==> src/rtl/conv2d_rmem_if.sv <==
// conv2d_rmem_if: read-master control and user-buffer port bundle.
// master modport = pixel fetcher side, slave modport = read-master side.
interface conv2d_rmem_if #(
    parameter int AW = 30,
    parameter int DW = 256
);
    logic          rmst_ctrl_fixed_location;
    logic [AW-1:0] rmst_ctrl_read_base;
    logic [AW-1:0] rmst_ctrl_read_length;
    logic          rmst_ctrl_go;
    logic          rmst_ctrl_done;
    logic          rmst_user_read_buffer;
    logic [DW-1:0] rmst_user_buffer_output_data;
    logic          rmst_user_data_available;

    modport master (
        output rmst_ctrl_fixed_location,
        output rmst_ctrl_read_base,
        output rmst_ctrl_read_length,
        output rmst_ctrl_go,
        input  rmst_ctrl_done,
        output rmst_user_read_buffer,
        input  rmst_user_buffer_output_data,
        input  rmst_user_data_available
    );

    modport slave (
        input  rmst_ctrl_fixed_location,
        input  rmst_ctrl_read_base,
        input  rmst_ctrl_read_length,
        input  rmst_ctrl_go,
        output rmst_ctrl_done,
        input  rmst_user_read_buffer,
        output rmst_user_buffer_output_data,
        output rmst_user_data_available
    );
endinterface

==> src/rtl/conv2d_rmem.sv <==
// conv2d_rmem: fetches length_in 32-bit pixels from memory through a burst
// read master (bursts of up to 4 x 128-bit beats) and unpacks each beat into
// a valid/ready pixel stream, lane 0 first.
// Optional: define CONV2D_RMEM_STAT_EN to add the stat_stall counter output.
module conv2d_rmem #(
    parameter int AW = 30,
    parameter int DW = 256
) (
    input  logic              clk,
    input  logic              rst,
    conv2d_rmem_if.master     rmst,
    input  logic              param_ena,
    input  logic [AW-1:0]     param_xaddr,
    input  logic [17:0]       param_length_in,
    output logic              pxl_vld_x,
    output logic [31:0]       pxl_x,
    input  logic              pxl_rdy_x,
    output logic              flag_read_over
`ifdef CONV2D_RMEM_STAT_EN
    ,
    output logic [31:0]       stat_stall
`endif
);

    typedef enum logic [1:0] {ST_IDLE, ST_ISSUE, ST_WAIT, ST_DRAIN} state_t;

    state_t        state_q, state_d;

    logic          ena_q, done_q;
    logic [17:0]   len_q, total_beats_q, beats_req_q, beats_pop_q, pix_cnt_q;
    logic [AW-1:0] addr_q, base_q, rlen_q;
    logic          go_q;
    logic [127:0]  hold_q;
    logic          vld_q;
    logic [1:0]    idx_q;
    logic          flag_q;

    logic          start, done_rise, xfer, at_last, pop;
    logic [17:0]   total_beats_in;
    logic [1:0]    last_lane;
    logic          issue;
    logic [17:0]   remaining;
    logic [2:0]    burst_beats;
    logic          flag_d;
    logic          unused_hi;

    assign start          = param_ena & ~ena_q & (state_q == ST_IDLE);
    assign done_rise      = rmst.rmst_ctrl_done & ~done_q;
    assign total_beats_in = 18'((19'(param_length_in) + 19'd3) >> 2);

    // The held beat is the final one once every beat of the job has been popped
    assign last_lane = (beats_pop_q == total_beats_q) ? (len_q[1:0] - 2'd1) : 2'd3;
    assign xfer      = vld_q & pxl_rdy_x;
    assign at_last   = xfer & (idx_q == last_lane);
    assign pop       = rmst.rmst_user_data_available & (beats_pop_q < total_beats_q)
                       & (~vld_q | at_last);

    assign rmst.rmst_ctrl_fixed_location = 1'b0;
    assign rmst.rmst_ctrl_read_base      = base_q;
    assign rmst.rmst_ctrl_read_length    = rlen_q;
    assign rmst.rmst_ctrl_go             = go_q;
    assign rmst.rmst_user_read_buffer    = pop;

    assign pxl_vld_x      = vld_q;
    assign pxl_x          = hold_q[{idx_q, 5'd0} +: 32];
    assign flag_read_over = flag_q;

    assign unused_hi = ^rmst.rmst_user_buffer_output_data[DW-1:128];

    // Edge-detect history; ena_q resets high so a level already present at
    // release is not mistaken for a new trigger
    always_ff @(posedge clk or posedge rst) begin
        if (rst) begin
            ena_q  <= 1'b1;
            done_q <= 1'b0;
        end else begin
            ena_q  <= param_ena;
            done_q <= rmst.rmst_ctrl_done;
        end
    end

    // FSM state register
    always_ff @(posedge clk or posedge rst) begin
        if (rst) state_q <= ST_IDLE;
        else     state_q <= state_d;
    end

    // FSM next-state logic
    always_comb begin
        state_d = state_q;
        unique case (state_q)
            ST_IDLE:  if (start) state_d = (total_beats_in == 18'd0) ? ST_DRAIN : ST_ISSUE;
            ST_ISSUE: state_d = ST_WAIT;
            ST_WAIT:  if (done_rise) state_d = (beats_req_q < total_beats_q) ? ST_ISSUE : ST_DRAIN;
            ST_DRAIN: if (pix_cnt_q == len_q) state_d = ST_IDLE;
            default:  state_d = ST_IDLE;
        endcase
    end

    // FSM outputs: burst issue strobe, burst size, job-complete strobe
    always_comb begin
        issue       = 1'b0;
        flag_d      = 1'b0;
        remaining   = total_beats_q - beats_req_q;
        burst_beats = (remaining >= 18'd4) ? 3'd4 : remaining[2:0];
        if (state_q == ST_ISSUE) issue = 1'b1;
        if ((xfer && ((pix_cnt_q + 18'd1) == len_q)) ||
            (start && (param_length_in == 18'd0)))
            flag_d = 1'b1;
    end

    // Job latch and burst command registers (held until the next go)
    always_ff @(posedge clk or posedge rst) begin
        if (rst) begin
            go_q          <= 1'b0;
            addr_q        <= '0;
            base_q        <= '0;
            rlen_q        <= '0;
            len_q         <= '0;
            total_beats_q <= '0;
            beats_req_q   <= '0;
        end else begin
            go_q <= issue;
            if (start) begin
                addr_q        <= param_xaddr;
                len_q         <= param_length_in;
                total_beats_q <= total_beats_in;
                beats_req_q   <= '0;
            end else if (issue) begin
                base_q      <= addr_q;
                rlen_q      <= AW'(burst_beats) << 4;
                addr_q      <= addr_q + AW'(64);
                beats_req_q <= beats_req_q + 18'(burst_beats);
            end
        end
    end

    // Beat unpacker: a fresh beat replaces the held one in the same cycle its
    // last used lane transfers, so the stream can run without bubbles
    always_ff @(posedge clk or posedge rst) begin
        if (rst) begin
            hold_q      <= '0;
            vld_q       <= 1'b0;
            idx_q       <= '0;
            beats_pop_q <= '0;
            pix_cnt_q   <= '0;
            flag_q      <= 1'b0;
        end else begin
            flag_q <= flag_d;
            if (start) begin
                vld_q       <= 1'b0;
                idx_q       <= '0;
                beats_pop_q <= '0;
                pix_cnt_q   <= '0;
            end else begin
                if (xfer) pix_cnt_q <= pix_cnt_q + 18'd1;
                if (pop) begin
                    hold_q      <= rmst.rmst_user_buffer_output_data[127:0];
                    vld_q       <= 1'b1;
                    idx_q       <= '0;
                    beats_pop_q <= beats_pop_q + 18'd1;
                end else if (at_last) begin
                    vld_q <= 1'b0;
                end else if (xfer) begin
                    idx_q <= idx_q + 2'd1;
                end
            end
        end
    end

`ifdef CONV2D_RMEM_STAT_EN
    // Saturating count of cycles the downstream holds off a valid pixel
    always_ff @(posedge clk or posedge rst) begin
        if (rst)                                      stat_stall <= '0;
        else if (start)                               stat_stall <= '0;
        else if (vld_q && !pxl_rdy_x && stat_stall != '1) stat_stall <= stat_stall + 32'd1;
    end
`endif

endmodule
==> src/flat_wrapper.sv <==
// flat-port wrapper written by rule: the top's interface ports become plain ports
module conv2d_rmem_flat 
#(
    parameter int AW = 30,
    parameter int DW = 256
)
  (clk, rst, param_ena, param_xaddr, param_length_in, pxl_vld_x, pxl_x, pxl_rdy_x, flag_read_over, rmst_rmst_ctrl_fixed_location, rmst_rmst_ctrl_read_base, rmst_rmst_ctrl_read_length, rmst_rmst_ctrl_go, rmst_rmst_ctrl_done, rmst_rmst_user_read_buffer, rmst_rmst_user_buffer_output_data, rmst_rmst_user_data_available);
  conv2d_rmem_if #(.AW(AW), .DW(DW)) rmst_i ();
  input  logic clk;
  input  logic rst;
  input  logic param_ena;
  input  logic [AW-1:0] param_xaddr;
  input  logic [17:0] param_length_in;
  output logic pxl_vld_x;
  output logic [31:0] pxl_x;
  input  logic pxl_rdy_x;
  output logic flag_read_over;
  output wire logic [$bits(rmst_i.rmst_ctrl_fixed_location)-1:0] rmst_rmst_ctrl_fixed_location;
  output wire logic [$bits(rmst_i.rmst_ctrl_read_base)-1:0] rmst_rmst_ctrl_read_base;
  output wire logic [$bits(rmst_i.rmst_ctrl_read_length)-1:0] rmst_rmst_ctrl_read_length;
  output wire logic [$bits(rmst_i.rmst_ctrl_go)-1:0] rmst_rmst_ctrl_go;
  input wire logic [$bits(rmst_i.rmst_ctrl_done)-1:0] rmst_rmst_ctrl_done;
  output wire logic [$bits(rmst_i.rmst_user_read_buffer)-1:0] rmst_rmst_user_read_buffer;
  input wire logic [$bits(rmst_i.rmst_user_buffer_output_data)-1:0] rmst_rmst_user_buffer_output_data;
  input wire logic [$bits(rmst_i.rmst_user_data_available)-1:0] rmst_rmst_user_data_available;
  assign rmst_rmst_ctrl_fixed_location = rmst_i.rmst_ctrl_fixed_location;
  assign rmst_rmst_ctrl_read_base = rmst_i.rmst_ctrl_read_base;
  assign rmst_rmst_ctrl_read_length = rmst_i.rmst_ctrl_read_length;
  assign rmst_rmst_ctrl_go = rmst_i.rmst_ctrl_go;
  assign rmst_i.rmst_ctrl_done = rmst_rmst_ctrl_done;
  assign rmst_rmst_user_read_buffer = rmst_i.rmst_user_read_buffer;
  assign rmst_i.rmst_user_buffer_output_data = rmst_rmst_user_buffer_output_data;
  assign rmst_i.rmst_user_data_available = rmst_rmst_user_data_available;
  conv2d_rmem #(.AW(AW), .DW(DW)) u_core (.clk(clk), .rst(rst), .rmst(rmst_i), .param_ena(param_ena), .param_xaddr(param_xaddr), .param_length_in(param_length_in), .pxl_vld_x(pxl_vld_x), .pxl_x(pxl_x), .pxl_rdy_x(pxl_rdy_x), .flag_read_over(flag_read_over));
endmodule
==> config.mk <==
export PLATFORM = ihp-sg13g2
export DESIGN_NAME = conv2d_rmem_flat
export DESIGN_NICKNAME = d
export VERILOG_FILES = /design/src/rtl/conv2d_rmem_if.sv /design/src/rtl/conv2d_rmem.sv /design/src/flat_wrapper.sv
export SDC_FILE = /design/constraint.sdc
export NUM_CORES = 1
export LEC_CHECK = 0
export BUFFER_PORTS_ARGS = -buffer_cell sg13g2_buf_2
export CORE_MARGIN = 25
export CORE_UTILIZATION = 36
export DETAILED_ROUTE_END_ITERATION = 7
export PLACE_DENSITY = 0.58
export SYNTH_ARGS = -nofsm -noshare
export SYNTH_HDL_FRONTEND = slang
export SYNTH_SLANG_ARGS = --single-unit
export TNS_END_PERCENT = 1
==> constraint.sdc <==
create_clock -name clk -period 8.55 [get_ports clk]
set_input_delay 1.71 -clock clk [delete_from_list [all_inputs] [get_ports clk]]
set_output_delay 1.71 -clock clk [all_outputs]
set_load 0.05 [all_outputs]
---- Word level (Yosys, flattened, before mapping) ----
Cells that the tools add are included.
word-level totals
  register bits after elaboration ......... 289
  output and inout bits ................... 97
  logic and storage cells ................. 91
operators by class
  add/subtract/negate cells ............... 8
  order comparisons ....................... 3
  equality and inequality tests ........... 11
  shift-type cells ........................ 1
  muxes and demuxes ....................... 25
  bitwise gates (word level) .............. 12
  reductions and logical operators ........ 15
operators with widths
  cell                                                                                  number
  128-bit by 8-bit variable part select with 32-bit output                              1
  18-bit two-way mux                                                                    6
  30-bit two-way mux                                                                    2
  18-bit by 1-bit adder with 18-bit output, second input constant                       2
  18-bit == test                                                                        2
  18-bit zero test                                                                      2
  18-bit by 17-bit < comparator with 1-bit output                                       2
  30-bit by 7-bit adder with 30-bit output, second input constant                       1
  2-bit two-way mux                                                                     10
  18-bit by 2-bit adder with 19-bit output, second input constant                       1
  18-bit by 3-bit adder with 18-bit output                                              1
  18-bit by 17-bit == test with 1-bit output                                            1
  18-bit by 3-bit greater-or-equal comparator with 1-bit output, second input constant  1
  17-bit by 18-bit subtractor with 18-bit output                                        1
  2-bit one-hot mux with 4 select lines                                                 1
  1-bit bitwise AND                                                                     7
  2-bit by 1-bit inequality test with 1-bit output, second input constant               3
  2-bit AND reduction                                                                   3
  2-bit nonzero test                                                                    3
  3-bit nonzero test                                                                    2
  1-bit two-way mux                                                                     5
  2-bit == test, second input constant                                                  2
  1-bit NOT                                                                             4
  3-bit two-way mux                                                                     1
  other kinds (10)                                                                      11

---- Logic depth before layout (Yosys ltp) ----
  word-level depth ........................ 8
  depth in mapped cells ................... 16

---- Worst setup path before layout ----
Ideal clock, no wire load.
  path type ............................... input-to-output
  start point ............................. in pxl_rdy_x
  end point ............................... out rmst_rmst_user_read_buffer
  arrival ................................. 2386 ps
  data required time ...................... 6840 ps
  setup slack ............................. 4454 ps
  cell stages on the path ................. 6
  cells stage by stage .................... nand2_1 -> o21ai_1 -> and2_1 -> buf_8 -> and3_1 -> buf_2
on the way
  cells in the longest elaborated chain, start to end .. 4
RTL lines
  element             RTL line            source
  start: declaration  flat_wrapper.sv:16  input logic pxl_rdy_x;
  1-bit bitwise AND   conv2d_rmem.sv:53   assign xfer = vld_q & pxl_rdy_x;
  1-bit bitwise AND   conv2d_rmem.sv:54   assign at_last = xfer & (idx_q == last_lane);
  1-bit OR            conv2d_rmem.sv:56   & (~vld_q | at_last);
  1-bit bitwise AND   conv2d_rmem.sv:56
  end: declaration    flat_wrapper.sv:23  output wire logic [$bits(rmst_i.rmst_user_read_buffer)-1:0] rmst_rmst_user_read_buffer;
No other way between the ends.

---- Final worst setup path ----
Ends and elaborated chain as after synthesis.

==> impl_metrics.json <==
{
  "avgSynthCellArea_um2": 18.19,
  "firstDrtPassIters": 4,
  "grt_max_degree": 9,
  "setup_tns_ns": 0,
  "post-cts-setup-buffer-count": 0,
  "nFillCells": 4904,
  "drtIter0Drc": 645,
  "worstPathCellList": "buf_2, nand2_1, o21ai_1, and2_1, and3_1, buf_2",
  "clock_latency_ns": 0.27,
  "clock_sinks": 289,
  "fin_nets": 2179,
  "antenna_found_initial": 0,
  "wl_metal2_um": 32760,
  "core_mm2": 0.08110,
  "rows": 75,
  "place.gp.congestion": 0.6134,
  "slew_headroom_pct": 81.51,
  "ys.flop_type": "dfrbpq_1",
  "setup_viol": 0,
  "drv_fanout": 0,
  "antennaDiodeCount": 0,
  "p_per_area_mw_per_mm2": 95.15,
  "cts_root_buffer": "buf_16",
  "timing.final.crit_period_ns": 4.605,
  "final_layout_size_suffix_gt1_share_pct": 17.20,
  "synth-simple-area-share_pct": 15.77,
  "final.period_utilization_pct": 53.86,
  "tritoncts": "built",
  "ys_types": 39,
  "wirelength_um": 64840,
  "worst_pin_slew_ns": 0.4635,
  "drt-vias-per-instance": 6.440,
  "timing.fmax_mhz": 217.2,
  "critPathSlowestCell": "and3_1",
  "grt_pass1_vias": 12923,
  "die_h_um": 336.7,
  "synthMuxAreaShare_pct": 16.07,
  "grt_usage_pct": 7.339,
  "clockBufferDepth": 3,
  "io_buffers": 250,
  "clk_pin_slew_ns": 0.02,
  "crit_path_start_kind": "input pin",
  "required_ns": 6.84,
  "min_path_type": "flop to flop",
  "finalPower_mw": 3.162,
  "maxSlewViolCount": 0,
  "drcViolationCount": 0,
  "peakVddDrop_mv": 1.938,
  "io_pins": 407,
  "syn_area_mm2": 0.02960,
  "leakagePower_nw": 3188,
  "start_util_pct": 36.49,
  "dp_cells": 1821,
  "ys_seq_area_share_pct": 47.83,
  "metal3WireLength_um": 30810,
  "critPathBufInv": 2,
  "die_x_um": 336.7,
  "vias": 12056,
  "wl_metal4_um": 1267,
  "synth_seq_cells": 289,
  "synth_comb_area_leader": "multiplexers",
  "gr-total-overflow": 0,
  "synth_compound_area_share_pct": 7.789,
  "drt.antenna.violating_nets": 0,
  "status": "complete, no violations",
  "fp.dieArea_mm2": 0.1134,
  "hold_buffers": 0,
  "synth_area_leaders": "dfrbpq_1 (48%), mux2_1 (12%), mux4_1 (4.1%)",
  "path_max_fanout": 8,
  "post-route-util_pct": 40.97,
  "dp_hpwl_um": 52530,
  "maxCapViolations": 0,
  "synth_xor_xnor_area_share_pct": 4.365,
  "skew_ns": 0.009819,
  "num_tap_cells": 0,
  "crit_type": "input pin to output pin",
  "cts_buffers": 46,
  "end_kind": "output pin",
  "critPathMaxStageDelay_ns": 0.27,
  "cp_top_family": "simple AND/OR/NAND/NOR gates",
  "wl_per_cell_um": 34.64,
  "synthCells": 1627,
  "critical_path.most_common_cell": "buf_2",
  "yosysTopAreaCellShare_pct": 47.83,
  "rsz0062_at_grt": "false",
  "grt_pass1_wl_um": 96010,
  "routed.top_layer": "Metal4",
  "fin_cells": 1872,
  "yosys.area.top_type": "dfrbpq_1",
  "htree_levels": 3,
  "area_growth_pct": 12.27,
  "postCtsResizedCells": 0,
  "crit_arrival_ns": 2.89,
  "hold_violations": 0,
  "yosysWarningCount": 1
}
-- worst paths after layout --
path / start / endpoint / slack, ns / cells after the start
setup / recovery: pxl_rdy_x / rmst_rmst_user_read_buffer / 3.95 / 6
hold / removal: u_core.rmst.rmst_ctrl_read_base[27] / u_core.rmst.rmst_ctrl_read_base[27] / 0.28 / 2
setup reg to reg: u_core.total_beats_q[15] / u_core.hold_q[51] / 5.01 / 16
hold reg to reg: u_core.rmst.rmst_ctrl_read_base[27] / u_core.rmst.rmst_ctrl_read_base[27] / 0.28 / 2
max in group asynchronous: rst / u_core.hold_q[102] / 5.42 / 8
min in group asynchronous: rst / u_core.addr_q[11] / 1.88 / 3
-- layer usage --
metal   track usage [%]  up-vias
Metal1                -     6270
Metal2            16.95     5594
Metal3            12.72      192
Metal4          0.05643        0
Metal5                0        -
-- tightest hold or removal path, stage by stage, from the launching register on --
cell	delay, ns
dfrbpq_1	0.17
nand2_1	0.03
o21ai_1	0.04
-- logic make-up (layout without fill, tap and decap cells) --
logic type	count (synthesis)	in the layout
AO/OA/AOI/OAI	226	226
XOR/XNOR	89	89
buffers and inverters	277	495
flip-flops	289	289
multiplexers	227	227
other	1	28
AND/OR/NAND/NOR	518	518
-- cell type report --
cell class	instances	area (µm²)	share of cell area, %
Clock buffer	50	2268	6.825
Clock inverter	1	5.443	0.01638
Sequential cell	289	14160	42.61
Tie cell	28	203.2	0.6116
Inverter	59	324.8	0.9774
Multi-Input combinational cell	1060	13020	39.19
Timing Repair Buffer	385	3248	9.774
-- power breakdown --
part / switching, mW / internal [mW]
clock: 0.420 / 0.851
combinational: 0.0491 / 0.0260
sequential: 0.0000522 / 1.81
total: 0.469 / 2.69
-- cells in the mapped netlist (9+ instances only) --
cell type / count
nand2_1: 125
mux4_1: 32
a21oi_1: 47
buf_4: 17
xnor2_1: 46
or3_1: 10
nand3b_1: 9
a21o_1: 10
a21oi_2: 10
and4_1: 14
nor2b_1: 26
mux2_1: 195
nor3_1: 25
nor2_1: 102
dfrbpq_1: 289
xor2_1: 43
and3_1: 14
a221oi_1: 24
inv_1: 57
buf_1: 151
buf_8: 20
nand4_1: 29
nand3_1: 49
a22oi_1: 19
nor4_1: 16
buf_2: 30
o21ai_1: 116
and2_1: 42
nand2b_1: 37
-- layout by cell type (no fill, tap or decap), types with 16 or more instances in the layout --
master    netlist  routed
a21oi_1        47      47
nand2b_1       37      37
nor2b_1        26      26
xor2_1         43      43
a22oi_1        19      19
nor3_1         25      25
buf_1         151     135
nand2_1       125     125
and2_1         42      42
dfrbpq_1      289     289
nand3_1        49      49
nor2_1        102     102
xnor2_1        46      46
buf_16          0      50
nand4_1        29      29
mux2_1        195     195
o21ai_1       116     116
inv_1          57      58
a221oi_1       24      24
buf_2          30     250
mux4_1         32      32
nor4_1         16      16
tielo           1      28
-- registers in the layout (all words and copies together) (netlist names), 2 cells and up --
name	count
u_core.hold_q	128
u_core.addr_q	30
u_core.rmst.rmst_ctrl_read_base	30
u_core.beats_pop_q	18
u_core.beats_req_q	18
u_core.len_q	18
u_core.pix_cnt_q	18
u_core.total_beats_q	17
u_core.rmst.rmst_ctrl_read_length	3
u_core.idx_q	2
u_core.state_q	2
-- metrics by stage --
stage / worst slack (ns) / hold slack [ns] / area, µm²
floorplan: 1.756 / 0.2704 / 29790
global placement: 3.958 / 0.2741 / 30960
detailed placement: 3.922 / 0.2779 / 30960
CTS: 3.926 / 0.2860 / 33230
global route: 3.840 / 0.2954 / 33230
finish: 3.945 / 0.2793 / 33230
Note: power is estimated with default switching activity, not from simulation.
